[src/rtl/panda_pulse_pkg.sv]
// ============================================================================
// Module   : panda_pulse_pkg
// Brief    : Shared constants, FSM state type and queue entry for the pulse queue
// Revision : 1.0 - initial release
// ============================================================================
`default_nettype none

package panda_pulse_pkg;

  localparam int MIN_DELAY  = 4;
  localparam int MIN_WIDTH  = 1;
  localparam int TW_DEFAULT = 32;

  typedef enum logic [1:0] {
    ST_IDLE  = 2'd0,
    ST_WAIT  = 2'd1,
    ST_HIGH  = 2'd2,
    ST_ERROR = 2'd3
  } pulse_state_t;

  typedef struct packed {
    logic [TW_DEFAULT-1:0] fire;
    logic [TW_DEFAULT-1:0] width;
  } pulse_entry_t;

endpackage

`default_nettype wire

[src/rtl/panda_pulse_queue_if.sv]
// ============================================================================
// Module   : panda_pulse_queue_if
// Brief    : Control/status bundle of the pulse queue (trigger, timing, status)
// Revision : 1.0 - initial release
// ============================================================================
`default_nettype none

interface panda_pulse_queue_if #(
  parameter int TW          = 32,
  parameter int QUEUE_DEPTH = 16
);
  localparam int QW = $clog2(QUEUE_DEPTH) + 1;

  logic          inp_i;
  logic          enable_i;
  logic [TW-1:0] DELAY;
  logic [TW-1:0] WIDTH;
  logic          FORCE_RST;
  logic          out_o;
  logic          perr_o;
  logic [QW-1:0] QUEUE;
  logic [TW-1:0] MISSED_CNT;

  modport master (
    output inp_i, enable_i, DELAY, WIDTH, FORCE_RST,
    input  out_o, perr_o, QUEUE, MISSED_CNT
  );

  modport slave (
    input  inp_i, enable_i, DELAY, WIDTH, FORCE_RST,
    output out_o, perr_o, QUEUE, MISSED_CNT
  );
endinterface

`default_nettype wire

[src/rtl/panda_pulse_fifo.sv]
// ============================================================================
// Module   : panda_pulse_fifo
// Brief    : First-word fall-through FIFO with flush; power-of-2 depth
// Revision : 1.0 - initial release
// ============================================================================
`default_nettype none

module panda_pulse_fifo #(
  parameter  int DEPTH = 16,
  parameter  int DW    = 64,
  localparam int AW    = $clog2(DEPTH)
) (
  input  wire logic          clk_i,
  input  wire logic          reset_n_i,
  input  wire logic          i_push,
  input  wire logic          i_pop,
  input  wire logic          i_flush,
  input  wire logic [DW-1:0] i_data,
  output logic      [DW-1:0] o_head,
  output logic      [AW:0]   o_count,
  output logic               o_full,
  output logic               o_empty
);

  logic [DW-1:0] r_mem [DEPTH];
  logic [AW-1:0] r_wr_ptr;
  logic [AW-1:0] r_rd_ptr;
  logic [AW:0]   r_count;
  logic          w_push;
  logic          w_pop;

  assign o_empty = (r_count == '0);
  assign o_full  = (r_count == (AW+1)'(DEPTH));
  assign o_count = r_count;
  assign o_head  = r_mem[r_rd_ptr];

  // A push into a full FIFO is legal when the head leaves in the same cycle.
  assign w_pop  = i_pop & ~o_empty;
  assign w_push = i_push & (~o_full | w_pop);

  always_ff @(posedge clk_i) begin
    if (w_push && !i_flush) begin
      r_mem[r_wr_ptr] <= i_data;
    end
  end

  always_ff @(posedge clk_i or negedge reset_n_i) begin
    if (!reset_n_i) begin
      r_wr_ptr <= '0;
      r_rd_ptr <= '0;
      r_count  <= '0;
    end else if (i_flush) begin
      r_wr_ptr <= '0;
      r_rd_ptr <= '0;
      r_count  <= '0;
    end else begin
      if (w_push) r_wr_ptr <= r_wr_ptr + AW'(1);
      if (w_pop)  r_rd_ptr <= r_rd_ptr + AW'(1);
      case ({w_push, w_pop})
        2'b10:   r_count <= r_count + (AW+1)'(1);
        2'b01:   r_count <= r_count - (AW+1)'(1);
        default: r_count <= r_count;
      endcase
    end
  end

endmodule

`default_nettype wire

[src/rtl/panda_pulse_queue.sv]
// ============================================================================
// Module   : panda_pulse_queue
// Brief    : Schedules one DELAY/WIDTH pulse per rising edge of inp_i via a FIFO
// Revision : 1.0 - initial release
// ============================================================================
`default_nettype none

module panda_pulse_queue
  import panda_pulse_pkg::*;
#(
  parameter int QUEUE_DEPTH = 16,
  parameter int TW          = 32
) (
  input wire logic           clk_i,
  input wire logic           reset_n_i,
  panda_pulse_queue_if.slave bus
);

  localparam int QW = $clog2(QUEUE_DEPTH) + 1;

  typedef struct packed {
    logic [TW-1:0] fire;
    logic [TW-1:0] width;
  } entry_t;

  pulse_state_t  r_state;
  pulse_state_t  w_state_nxt;
  logic [TW-1:0] r_ts;
  logic [TW-1:0] r_last_end;
  logic [TW-1:0] r_missed;
  logic          r_last_valid;
  logic          r_inp_d;
  logic          r_perr;

  logic [TW-1:0] w_d;
  logic [TW-1:0] w_w;
  logic [TW-1:0] w_fire;
  logic [TW-1:0] w_gap;
  logic [TW-1:0] w_head_end;
  entry_t        w_head;
  entry_t        w_new;
  logic [QW-1:0] w_count;
  logic          w_edge;
  logic          w_live;
  logic          w_overlap;
  logic          w_accept;
  logic          w_drop;
  logic          w_full;
  logic          w_empty;
  logic          w_hit;
  logic          w_pop;
  logic          w_overflow;
  logic          w_flush;
  logic          w_remain;

  assign w_d    = (bus.DELAY < TW'(MIN_DELAY)) ? TW'(MIN_DELAY) : bus.DELAY;
  assign w_w    = (bus.WIDTH < TW'(MIN_WIDTH)) ? TW'(MIN_WIDTH) : bus.WIDTH;
  assign w_fire = r_ts + w_d;
  assign w_new  = '{fire: w_fire, width: w_w};

  assign w_edge = bus.inp_i & ~r_inp_d;
  assign w_live = w_edge & bus.enable_i & ~bus.FORCE_RST & ~r_perr;

  // Sign of the modular difference orders two timestamps across a ts wrap.
  assign w_gap     = w_fire - r_last_end;
  assign w_overlap = r_last_valid & w_gap[TW-1];
  assign w_accept  = w_live & ~w_overlap;
  assign w_drop    = w_live & w_overlap;

  assign w_head_end = w_head.fire + w_head.width;
  assign w_hit      = ~w_empty & ((r_ts - w_head.fire) < w_head.width);
  assign w_pop      = w_hit & (r_ts == (w_head_end - TW'(1)));
  assign w_overflow = w_accept & w_full & ~w_pop;
  assign w_flush    = bus.FORCE_RST | ~bus.enable_i | w_overflow;
  assign w_remain   = (w_count > QW'(1)) | w_accept;

  panda_pulse_fifo #(
    .DEPTH (QUEUE_DEPTH),
    .DW    (2 * TW)
  ) u_fifo (
    .clk_i     (clk_i),
    .reset_n_i (reset_n_i),
    .i_push    (w_accept & ~w_overflow),
    .i_pop     (w_pop),
    .i_flush   (w_flush),
    .i_data    (w_new),
    .o_head    (w_head),
    .o_count   (w_count),
    .o_full    (w_full),
    .o_empty   (w_empty)
  );

  always_ff @(posedge clk_i or negedge reset_n_i) begin
    if (!reset_n_i) r_state <= ST_IDLE;
    else            r_state <= w_state_nxt;
  end

  always_comb begin
    w_state_nxt = r_state;
    if (bus.FORCE_RST) begin
      w_state_nxt = ST_IDLE;
    end else if (r_state == ST_ERROR) begin
      w_state_nxt = ST_ERROR;
    end else if (w_overflow) begin
      w_state_nxt = ST_ERROR;
    end else if (!bus.enable_i) begin
      w_state_nxt = ST_IDLE;
    end else begin
      case (r_state)
        ST_IDLE: if (w_accept) w_state_nxt = ST_WAIT;
        ST_WAIT: begin
          if (w_pop)      w_state_nxt = w_remain ? ST_WAIT : ST_IDLE;
          else if (w_hit) w_state_nxt = ST_HIGH;
        end
        ST_HIGH: begin
          // A contiguous successor keeps w_hit asserted, so out_o shows no gap.
          if (w_pop) w_state_nxt = w_remain ? ST_WAIT : ST_IDLE;
        end
        default: w_state_nxt = r_state;
      endcase
    end
  end

  always_ff @(posedge clk_i or negedge reset_n_i) begin
    if (!reset_n_i) begin
      r_ts         <= '0;
      r_inp_d      <= 1'b0;
      r_perr       <= 1'b0;
      r_missed     <= '0;
      r_last_valid <= 1'b0;
      r_last_end   <= '0;
    end else begin
      r_ts    <= r_ts + TW'(1);
      r_inp_d <= bus.inp_i;
      if (bus.FORCE_RST) begin
        r_perr   <= 1'b0;
        r_missed <= '0;
      end else begin
        if (w_overflow) r_perr <= 1'b1;
        if (w_drop && (r_missed != '1)) r_missed <= r_missed + TW'(1);
      end
      // Once ts reaches the last end, no future fire can overlap it.
      if (w_flush) begin
        r_last_valid <= 1'b0;
      end else if (w_accept) begin
        r_last_valid <= 1'b1;
        r_last_end   <= w_fire + w_w;
      end else if (r_ts == r_last_end) begin
        r_last_valid <= 1'b0;
      end
    end
  end

  assign bus.out_o      = w_hit & (r_state != ST_ERROR);
  assign bus.perr_o     = r_perr;
  assign bus.QUEUE      = w_count;
  assign bus.MISSED_CNT = r_missed;

endmodule

`default_nettype wire

[src/flat_wrapper.sv]
// flat-port wrapper written by rule: the top's interface ports become plain ports
module panda_pulse_queue_flat import panda_pulse_pkg::*;
#(
  parameter int QUEUE_DEPTH = 16,
  parameter int TW          = 32
)
  (clk_i, reset_n_i, bus_inp_i, bus_enable_i, bus_DELAY, bus_WIDTH, bus_FORCE_RST, bus_out_o, bus_perr_o, bus_QUEUE, bus_MISSED_CNT);
  panda_pulse_queue_if #(.TW(TW), .QUEUE_DEPTH(QUEUE_DEPTH)) bus_i ();
  input wire logic clk_i;
  input wire logic reset_n_i;
  input wire logic [$bits(bus_i.inp_i)-1:0] bus_inp_i;
  input wire logic [$bits(bus_i.enable_i)-1:0] bus_enable_i;
  input wire logic [$bits(bus_i.DELAY)-1:0] bus_DELAY;
  input wire logic [$bits(bus_i.WIDTH)-1:0] bus_WIDTH;
  input wire logic [$bits(bus_i.FORCE_RST)-1:0] bus_FORCE_RST;
  output wire logic [$bits(bus_i.out_o)-1:0] bus_out_o;
  output wire logic [$bits(bus_i.perr_o)-1:0] bus_perr_o;
  output wire logic [$bits(bus_i.QUEUE)-1:0] bus_QUEUE;
  output wire logic [$bits(bus_i.MISSED_CNT)-1:0] bus_MISSED_CNT;
  assign bus_i.inp_i = bus_inp_i;
  assign bus_i.enable_i = bus_enable_i;
  assign bus_i.DELAY = bus_DELAY;
  assign bus_i.WIDTH = bus_WIDTH;
  assign bus_i.FORCE_RST = bus_FORCE_RST;
  assign bus_out_o = bus_i.out_o;
  assign bus_perr_o = bus_i.perr_o;
  assign bus_QUEUE = bus_i.QUEUE;
  assign bus_MISSED_CNT = bus_i.MISSED_CNT;
  panda_pulse_queue #(.QUEUE_DEPTH(QUEUE_DEPTH), .TW(TW)) u_core (.clk_i(clk_i), .reset_n_i(reset_n_i), .bus(bus_i));
endmodule
[config.mk]
export PLATFORM = ihp-sg13g2
export DESIGN_NAME = panda_pulse_queue_flat
export DESIGN_NICKNAME = d
export VERILOG_FILES = /design/src/rtl/panda_pulse_pkg.sv /design/src/rtl/panda_pulse_queue_if.sv /design/src/rtl/panda_pulse_fifo.sv /design/src/rtl/panda_pulse_queue.sv /design/src/flat_wrapper.sv
export SDC_FILE = /design/constraint.sdc
export NUM_CORES = 2
export LEC_CHECK = 0
export ABC_AREA = 1
export BUFFER_PORTS_ARGS = -buffer_cell sg13g2_buf_2
export CORE_MARGIN = 22
export CORE_UTILIZATION = 55
export DETAILED_ROUTE_END_ITERATION = 8
export MAX_ROUTING_LAYER = Metal4
export PLACE_DENSITY = 0.73
export SYNTH_ARGS = -nofsm -noshare
export SYNTH_HDL_FRONTEND = slang
export SYNTH_SLANG_ARGS = --single-unit
[constraint.sdc]
create_clock -name clk_i -period 10.45 [get_ports clk_i]
set_input_delay 0.5225 -clock clk_i [delete_from_list [all_inputs] [get_ports clk_i]]
set_output_delay 0.5225 -clock clk_i [all_outputs]
set_load 0.01 [all_outputs]
[ihp-sg13g2_excerpts/config.mk]
# From ihp-sg13g2/config.mk (excerpt)
# A value set with ?= is a default, which the design's own settings replace.
export DONT_USE_CELLS += \
sg13g2_lgcp_1 \
sg13g2_sighold \
sg13g2_slgcp_1 \
sg13g2_dfrbp_2
export CORE_MARGIN ?= 17.5
export PLACE_DENSITY ?= 0.65
export MIN_ROUTING_LAYER    ?= Metal2
export MAX_ROUTING_LAYER    ?= Metal5
[ihp-sg13g2_excerpts/tech.lef]
# From ihp-sg13g2/lef/sg13g2_tech.lef (excerpt)
LAYER Metal1
  TYPE ROUTING ;
  DIRECTION HORIZONTAL ;
  PITCH 0.42 ;
  WIDTH 0.16 ;
END Metal1
LAYER Metal2
  TYPE ROUTING ;
  DIRECTION VERTICAL ;
  PITCH 0.48 ;
  WIDTH 0.20 ;
END Metal2
LAYER Metal3
  TYPE ROUTING ;
  DIRECTION HORIZONTAL ;
  PITCH 0.42 ;
  WIDTH 0.20 ;
END Metal3
LAYER Metal4
  TYPE ROUTING ;
  DIRECTION VERTICAL ;
  PITCH 0.48 ;
  WIDTH 0.20 ;
END Metal4
LAYER Metal5
  TYPE ROUTING ;
  DIRECTION HORIZONTAL ;
  PITCH 0.42 ;
  WIDTH 0.20 ;
END Metal5
# From ihp-sg13g2/lef/sg13g2_stdcell.lef (excerpt)
SITE CoreSite
  CLASS CORE ;
  SIZE 0.48 BY 3.78 ;
END CoreSite
[ihp-sg13g2_excerpts/setRC.tcl]
# From ihp-sg13g2/setRC.tcl (excerpt)
# Resistance in kohm and capacitance in pF, per um of wire. Final timing uses extracted values instead.
set_layer_rc -layer Metal2 -resistance 2.53519E-03 -capacitance 1.69121E-04
set_layer_rc -layer Metal3 -resistance 1.54329E-03 -capacitance 1.82832E-04
set_layer_rc -layer Metal4 -resistance 6.31424E-04 -capacitance 1.66454E-04
set_layer_rc -layer Metal5 -resistance 6.84051E-04 -capacitance 8.57431E-05
set_wire_rc -signal -resistance 2.07259E-03 -capacitance 1.73072E-04
set_wire_rc -clock -resistance 2.48603E-03 -capacitance 1.44812E-04
[ihp-sg13g2_excerpts/cells.lib]
/* Parts of the Liberty data used for synthesis and timing (excerpt, values as in the source).
   Cells: for some kinds of gate, the type with the most total area after synthesis. Some cells of
   the worst setup path after layout are included. Delay tables are given for some arcs of that
   path, cut to the rows and columns near its slews and loads. Of an arc's conditions, only those
   that set its delay on the path are kept. Further tables are examples, with their first few index
   points only. Other cells, attributes and tables are omitted. */
/* ihp-sg13g2/lib/sg13g2_stdcell_typ_1p20V_25C.lib */
library (sg13g2_stdcell_typ_1p20V_25C) {
  delay_model : table_lookup;
  capacitive_load_unit (1,pf);
  leakage_power_unit : "1pW";
  time_unit : "1ns";
  voltage_unit : "1V";
  input_threshold_pct_fall : 50;
  input_threshold_pct_rise : 50;
  nom_temperature : 25;
  nom_voltage : 1.2;
  output_threshold_pct_fall : 50;
  output_threshold_pct_rise : 50;
  slew_lower_threshold_pct_fall : 20;
  slew_lower_threshold_pct_rise : 20;
  slew_upper_threshold_pct_fall : 80;
  slew_upper_threshold_pct_rise : 80;
  operating_conditions (sg13g2_stdcell_typ_1p20V_25C) {
    process : 1;
    temperature : 25;
    voltage : 1.2;
  }
  lu_table_template (TIMING_DELAY_7x7ds1) {
    variable_1 : input_net_transition;
    variable_2 : total_output_net_capacitance;
  }
  power_lut_template (passive_POWER_7x1ds1) {
    variable_1 : input_transition_time;
  }
  cell (sg13g2_a22oi_1) {
    area : 10.8486;
    pin (Y) {
      direction : "output";
      function : "!((A1*A2)+(B1*B2))";
      timing () {
        related_pin : "A1";
        timing_sense : negative_unate;
        timing_type : combinational;
        when : "(A2 * B1)";
        cell_fall (TIMING_DELAY_7x7ds1) {
          index_1 ("0.0186, 0.0966, 0.174, 0.3294");
          index_2 ("0.001, 0.0234");
          values ( \
            "0.0444888, 0.13967", \
            "0.0760862, 0.181709", \
            "0.0964667, 0.219119", \
            "0.125164, 0.278817" \
          );
        }
      }
    }
    pin (A1) {
      direction : "input";
      capacitance : 0.00310361;
    }
    pin (A2) {
      direction : "input";
      capacitance : 0.00309569;
    }
    pin (B1) {
      direction : "input";
      capacitance : 0.00303787;
    }
    pin (B2) {
      direction : "input";
      capacitance : 0.00301539;
    }
  }
  cell (sg13g2_buf_1) {
    area : 7.2576;
    pin (X) {
      direction : "output";
      function : "A";
      timing () {
        related_pin : "A";
        timing_sense : positive_unate;
        timing_type : combinational;
        cell_fall (TIMING_DELAY_7x7ds1) {
          index_1 ("0.0186, 0.0966, 0.174, 0.3294, 0.6408");
          index_2 ("0.0234, 0.039, 0.0648");
          values ( \
            "0.107891, 0.142774, 0.200168", \
            "0.142136, 0.177085, 0.234525", \
            "0.163464, 0.198522, 0.256115", \
            "0.194589, 0.229552, 0.287209", \
            "0.237272, 0.27227, 0.32979" \
          );
        }
      }
    }
    pin (A) {
      direction : "input";
      capacitance : 0.00226339;
    }
  }
  cell (sg13g2_buf_16) {
    area : 45.36;
    cell_leakage_power : 1385.39;
    pin (X) {
      direction : "output";
      function : "A";
    }
    pin (A) {
      direction : "input";
      capacitance : 0.0170499;
    }
  }
  cell (sg13g2_dfrbpq_1) {
    area : 48.9888;
    cell_leakage_power : 510.516;
    pin (Q) {
      direction : "output";
      function : "IQ";
      timing () {
        related_pin : "CLK";
        timing_sense : non_unate;
        timing_type : rising_edge;
        cell_fall (TIMING_DELAY_7x7ds1) {
          index_1 ("0.0186, 0.0966");
          index_2 ("0.001, 0.0234");
          values ( \
            "0.154285, 0.209118", \
            "0.191894, 0.246853" \
          );
        }
      }
    }
    pin (CLK) {
      direction : "input";
      capacitance : 0.00276968;
      internal_power () {
        rise_power (passive_POWER_7x1ds1) {
          index_1 ("0.0186, 0.0966");
          values ( \
            "0.0110468, 0.0106605" \
          );
        }
      }
    }
    pin (D) {
      direction : "input";
      capacitance : 0.00141962;
    }
    pin (RESET_B) {
      direction : "input";
      capacitance : 0.00508666;
    }
    ff (IQ,IQN) {
      clear : "RESET_B'";
      clocked_on : "CLK";
      next_state : "D";
    }
  }
  cell (sg13g2_nand2_2) {
    area : 10.8864;
    cell_leakage_power : 160.595;
    pin (Y) {
      direction : "output";
      function : "!(A*B)";
    }
    pin (A) {
      direction : "input";
      capacitance : 0.00559162;
    }
    pin (B) {
      direction : "input";
      capacitance : 0.00571313;
    }
  }
  cell (sg13g2_nand3_1) {
    area : 9.072;
    pin (Y) {
      direction : "output";
      function : "!(A*B*C)";
      timing () {
        related_pin : "B";
        timing_sense : negative_unate;
        timing_type : combinational;
        cell_fall (TIMING_DELAY_7x7ds1) {
          index_1 ("0.0186, 0.0966");
          index_2 ("0.039, 0.0648");
          values ( \
            "0.281644, 0.435409", \
            "0.316535, 0.470481" \
          );
        }
      }
    }
    pin (A) {
      direction : "input";
      capacitance : 0.00287977;
    }
    pin (B) {
      direction : "input";
      capacitance : 0.00300949;
    }
    pin (C) {
      direction : "input";
      capacitance : 0.00297917;
    }
  }
  cell (sg13g2_nor2b_2) {
    area : 12.7008;
    pin (Y) {
      direction : "output";
      function : "!(A+!B_N)";
      timing () {
        related_pin : "A";
        timing_sense : negative_unate;
        timing_type : combinational;
        cell_fall (TIMING_DELAY_7x7ds1) {
          index_1 ("0.0186, 0.0966");
          index_2 ("0.001, 0.0468, 0.078");
          values ( \
            "0.0200522, 0.0762119, 0.112291", \
            "0.0392955, 0.122412, 0.161426" \
          );
        }
      }
    }
    pin (A) {
      direction : "input";
      capacitance : 0.00567165;
    }
    pin (B_N) {
      direction : "input";
      capacitance : 0.00268047;
    }
  }
  cell (sg13g2_o21ai_1) {
    area : 9.072;
    cell_leakage_power : 126.64;
    pin (Y) {
      direction : "output";
      function : "!((A1+A2)*B1)";
      timing () {
        related_pin : "A2";
        timing_sense : negative_unate;
        timing_type : combinational;
        cell_rise (TIMING_DELAY_7x7ds1) {
          index_1 ("0.0966, 0.174, 0.3294");
          index_2 ("0.001, 0.0234, 0.039");
          values ( \
            "0.0878974, 0.251992, 0.359716", \
            "0.108542, 0.286795, 0.394957", \
            "0.138326, 0.351492, 0.466028" \
          );
        }
      }
    }
    pin (A1) {
      direction : "input";
      capacitance : 0.00337155;
    }
    pin (A2) {
      direction : "input";
      capacitance : 0.0033406;
    }
    pin (B1) {
      direction : "input";
      capacitance : 0.00320963;
    }
  }
}
# The excerpt's cells in the synthesized netlist

Cells by type:

| library cell                  | number | total area (sq um) |
|---|---|---|
| dfrbpq_1                      | 1138   | 55749.3 |
| buf_16                        | 259    | 11748.2 |
| o21ai_1                       | 1140   | 10342.1 |
| nand2_2                       | 796    | 8665.6 |
| nand3_1                       | 683    | 6196.2 |
| a22oi_1                       | 121    | 1312.7 |
| buf_1                         | 57     | 413.7 |
| nor2b_2                       | 13     | 165.1 |
| types not in the excerpt (37) | 3268   | 31463.5 |
| all cells                     | 7475   | 126056.3 |

# Worst setup path after layout, arc by arc

Extracted parasitics: loads include the wires, and delays are computed at the effective capacitance, not at the whole load.

Path type: register -> register
Launch clock arrival: 0.4230 ns

Arcs:

| library cell   | pins     | edge in and out | input wire delay (ns) | slew at the input (ns) | output load (pF) | arc delay (ns) |
|---|---|---|---|---|---|---|
| dfrbpq_1       | CLK -> Q | rise -> fall    | 0.0000                | 0.0245                 | 0.0142           | 0.1893 |
| buf_1          | A -> X   | fall -> fall    | 0.0001                | 0.0516                 | 0.0297           | 0.1363 |
| buf_1          | A -> X   | fall -> fall    | 0.0002                | 0.0979                 | 0.0609           | 0.2256 |
| nor2_2         | A -> Y   | fall -> rise    | 0.0004                | 0.1922                 | 0.0304           | 0.1871 |
| buf_1          | A -> X   | rise -> rise    | 0.0001                | 0.1523                 | 0.0244           | 0.1674 |
| buf_1          | A -> X   | rise -> rise    | 0.0002                | 0.1063                 | 0.0389           | 0.1945 |
| buf_1          | A -> X   | rise -> rise    | 0.0013                | 0.1637                 | 0.0411           | 0.2170 |
| buf_1          | A -> X   | rise -> rise    | 0.0006                | 0.1728                 | 0.0257           | 0.1768 |
| buf_1          | A -> X   | rise -> rise    | 0.0003                | 0.1117                 | 0.0456           | 0.2148 |
| buf_1          | A -> X   | rise -> rise    | 0.0014                | 0.1908                 | 0.0347           | 0.2053 |
| a22oi_1        | A1 -> Y  | rise -> fall    | 0.0007                | 0.1474                 | 0.0046           | 0.1082 |
| o21ai_1        | B1 -> Y  | fall -> rise    | 0.0000                | 0.0733                 | 0.0050           | 0.0593 |
| (+25 left out) | n/a      | n/a             | n/a                   | n/a                    | n/a              | n/a |
| nand3_1        | B -> Y   | rise -> fall    | 0.0000                | 0.0567                 | 0.0483           | 0.3526 |
| nand2_2        | B -> Y   | fall -> rise    | 0.0029                | 0.4083                 | 0.0116           | 0.1196 |
| nor2b_2        | A -> Y   | rise -> fall    | 0.0001                | 0.0951                 | 0.0063           | 0.0485 |
| nor2_2         | B -> Y   | fall -> rise    | 0.0000                | 0.0311                 | 0.0321           | 0.1299 |
| buf_1          | A -> X   | rise -> rise    | 0.0007                | 0.1508                 | 0.0290           | 0.1799 |
| nand3_1        | A -> Y   | rise -> fall    | 0.0002                | 0.1247                 | 0.0449           | 0.3588 |
| buf_1          | A -> X   | fall -> fall    | 0.0004                | 0.4042                 | 0.0623           | 0.2898 |
| buf_1          | A -> X   | fall -> fall    | 0.0039                | 0.1991                 | 0.0481           | 0.2234 |
| buf_1          | A -> X   | fall -> fall    | 0.0011                | 0.1544                 | 0.0563           | 0.2307 |
| buf_1          | A -> X   | fall -> fall    | 0.0004                | 0.1790                 | 0.0272           | 0.1730 |
| buf_1          | A -> X   | fall -> fall    | 0.0003                | 0.0917                 | 0.0444           | 0.1862 |
| o21ai_1        | A2 -> Y  | fall -> rise    | 0.0012                | 0.1423                 | 0.0040           | 0.1230 |

Arrival time: 7.9711 ns
Data required time: 10.7317 ns
Path slack: 2.7606 ns

==> results.tsv <==
stage	metric	value	unit
power	total power	11.6	mW
clock_network	# clock sinks	1138	
floorplanning	Tapcells	0	
synth	synth warn	1	
clock_network	Skew-Pair Late Insertion Delay	0.43	ns
critical_path	r2r setup slk	2.76	ns
sta	worst hold slack	0.196	ns
placement	Final HPWL DP	206	mm
synth	Top FF cell, synth	dfrbpq_1	
clock_network	Post-CTS Setup Inserts	0	
drt	DR vias/cell	6.13	
critical_path	CP Capture Type	flop	
clock_network	root buffer cell	buf_16	
cells_and_area	fill count	12264	
placement	IO buf count	107	
clock_network	Clock Pin Slew Worst Setup and Hold Paths	0.02	ns
power	Peak VDD IR	5.24	mV
cells_and_area	commonest non-fill, non-tap cell in the layout	o21ai_1	
sta	Final Setup Violations	0	
cells_and_area	share of layout cells above drive strength 1	14.2	%
power	Cell Pwr Density	88.1	nW/um2
placement	GPL Wtd Cong	0.646	
floorplanning	Ports	108	
cells_and_area	final net count	9014	
global_routing	largest net degree at the start of global routing	17	
clock_network	Clock Path Buffers	4	
global_routing	GRT Overall Usage	16.7	%
drt	Residual DRC	0	
critical_path	worst-path maximum fanout	8	
sta	min cycle time layout	7.69	ns
synth	Synth Register Bits	1138	
clock_network	total CTS buffers	192	
drt	final WL	263	mm
critical_path	Worst setup SP type	flop	
synth	synth unique cells	45	
clock_network	# H-tree levels	5	
sta	Least-Margin Pin Slew	0.755	ns
sta	final worst-path cycle share	73.6	%
floorplanning	Core Region	228000	um2
drt	ANT nets after route	0	
sta	Final Hold Vio Count	0	
job	max_cap viols	0	
cells_and_area	commonest non-fill, non-tap cells in the layout	o21ai_1 (1140), dfrbpq_1 (1138), nand2_1 (1046)	
drt	via count	54999	
cells_and_area	Area growth syn-to-layout	4.35	%
sta	RSZ-0062 raised after global routing	false	
sta	pins over their fanout limit	2	
global_routing	initial antenna violation count	2	
sta	Pins Over Slew Limit	0	
drt	routed len/inst	29.3	um
synth	Cells after Synth	7475	
global_routing	first-pass GRT wire length	392	mm
synth	Mapped Area	126000	um2
critical_path	slowest CP cell	nand3_1	
sta	worst relative slew slack	69.9	%
sta	TNS Setup	0	ns
drt	DRT iter0 DRCs	3290	
critical_path	crit-path most repeated cell	buf_1	
floorplanning	Horiz. Die Dim	523	um
global_routing	grt total ovfl	0	
cells_and_area	Reg area	55700	um2
critical_path	r2r worst-path depth	48	
global_routing	vias in the first global route	54120	
cells_and_area	final std cells w/o fill	8968	
floorplanning	Die Y	523	um
clock_network	Post-CTS Hold Buffers	0	
placement	placed instance count	8751	
floorplanning	Starting Density	55.3	%
critical_path	worst path required time	10.73	ns
critical_path	Worst EP arrival	7.97	ns
min_path	Hold Path Depth	1	
cells_and_area	Multi-input gate area	50500	um2
clock_network	TritonCTS clock tree	done	
synth	Avg Inst Size Synth	16.9	um2
power	LEAKAGE	6740	nW
synth	post-synthesis sequential area ratio	44.2	%
sta	Layout Skew	0.0134	ns
floorplanning	Die ar.	273000	um2
min_path	worst min path class	in2reg	
critical_path	CP Class	reg2reg	
critical_path	max incr delay on CP	0.36	ns
sta	Fmax achieved	0.130	GHz
drt	drt pass-1 iters	5	
outcome	failing checks	max-fanout violations	
floorplanning	# rows	126	
clock_network	post_cts resized	0	
outcome	status	finished, violations left	
[worst paths after layout]
| path | from | end |
|---|---|---|
| worst max-delay path | u_core.u_fifo.r_rd_ptr[0] | u_core.u_fifo.r_mem[4][16] |
| worst min-delay path | bus_inp_i | u_core.r_inp_d |
| worst max register to register | u_core.u_fifo.r_rd_ptr[0] | u_core.u_fifo.r_mem[4][16] |
| worst min register to register | u_core.u_fifo.r_mem[0][29] | u_core.u_fifo.r_mem[0][29] |
| max in group asynchronous | reset_n_i | u_core.r_last_end[25] |
| min in group asynchronous | reset_n_i | u_core.r_ts[3] |
[stage by stage]
step,instance area [um2],util (%),setup slack (ns)
floorplan,133000,-,6.24
global placement,122000,53.6,3.15
detailed placement,122000,53.6,3.00
CTS,132000,57.7,2.95
global route,132000,57.7,2.25
finish,132000,57.7,2.76
[cells by family (layout without fill, tap and decap cells)]
| group | Yosys count | in the layout | synth area share, % |
|---|---|---|---|
| buffers and inverters | 902 | 1363 | 15.7 |
| muxes | 1 | 1 | 0.0144 |
| other | 1 | 1033 | 0.00576 |
| AOI/OAI and AO/OA | 1565 | 1565 | 11.6 |
| DFF | 1138 | 1138 | 44.2 |
| xor gates and xnor gates | 224 | 224 | 2.58 |
| and+or+nand+nor | 3644 | 3644 | 25.8 |
[worst max-delay path: cells and delay by family (launching register included)]
| family | cells | cell delay, ns |
|---|---|---|
| AOI/OAI and AO/OA | 5 | 0.70 |
| xor gates and xnor gates | 1 | 0.22 |
| DFF | 1 | 0.19 |
| and+or+nand+nor | 28 | 3.59 |
| buffers and inverters | 14 | 2.83 |
[cell usage after synthesis (2+ instances only)]
cell / count / area, um2
a22oi_1: 121 / 1310
nor2_1: 294 / 2130
nand3_1: 683 / 6200
inv_1: 213 / 1160
nand2b_2: 26 / 377
nor2b_1: 60 / 544
nor3_2: 2 / 32.7
nor2b_2: 13 / 165
inv_4: 44 / 479
a221oi_1: 22 / 319
a21oi_2: 10 / 145
and2_1: 18 / 163
or2_1: 8 / 72.6
dfrbpq_1: 1138 / 55700
inv_2: 19 / 138
a21o_1: 23 / 292
dlygate4sd2_1: 32 / 464
nand2_2: 796 / 8670
xor2_1: 57 / 827
nor2_2: 32 / 348
nand3b_1: 9 / 114
xnor2_1: 167 / 2420
buf_8: 179 / 4220
and3_1: 12 / 152
buf_2: 49 / 445
nand2b_1: 538 / 4880
buf_4: 47 / 682
nor3_1: 50 / 454
inv_8: 2 / 36.3
nand2_1: 1046 / 7590
buf_1: 57 / 414
nand4_1: 40 / 435
buf_16: 259 / 11700
nor4_1: 10 / 109
o21ai_1: 1140 / 10300
or2_2: 3 / 32.7
a21oi_1: 248 / 2250
[state kept, by name, summed over array words and instances (netlist names)]
name,flops
u_core.r_inp_d,1
u_core.u_fifo.r_wr_ptr,4
u_core.bus.perr_o,1
u_core.u_fifo.r_rd_ptr,4
u_core.r_last_valid,1
u_core.u_fifo.o_count,5
u_core.r_state,2
u_core.r_ts,32
u_core.r_last_end,32
u_core.u_fifo.r_mem,1024
u_core.bus.MISSED_CNT,32
[area by class of cell]
cell class	instances	area share [%]
antenna	9	0.0372
clock buffer	208	7.17
inverter	279	1.40
multi-input combinational	5434	38.4
sequential	1138	42.4
tie	1024	5.65
timing repair buffer	876	4.98
[power by group]
group | internal, mW | switching [mW]
registers | 6.04 | 0.0518
clock network | 2.89 | 1.41
logic | 0.427 | 0.759
[layer usage]
layer | global-route usage (%) | vias to the layer above | wire (um)
Metal1 | - | 27444 | -
Metal2 | 28.6 | 25708 | 129000
Metal3 | 20.0 | 1847 | 119000
Metal4 | 0.652 | 0 | 14700
Metal5 | - | - | 0
No activity file was read; power rests on OpenSTA's default activity.
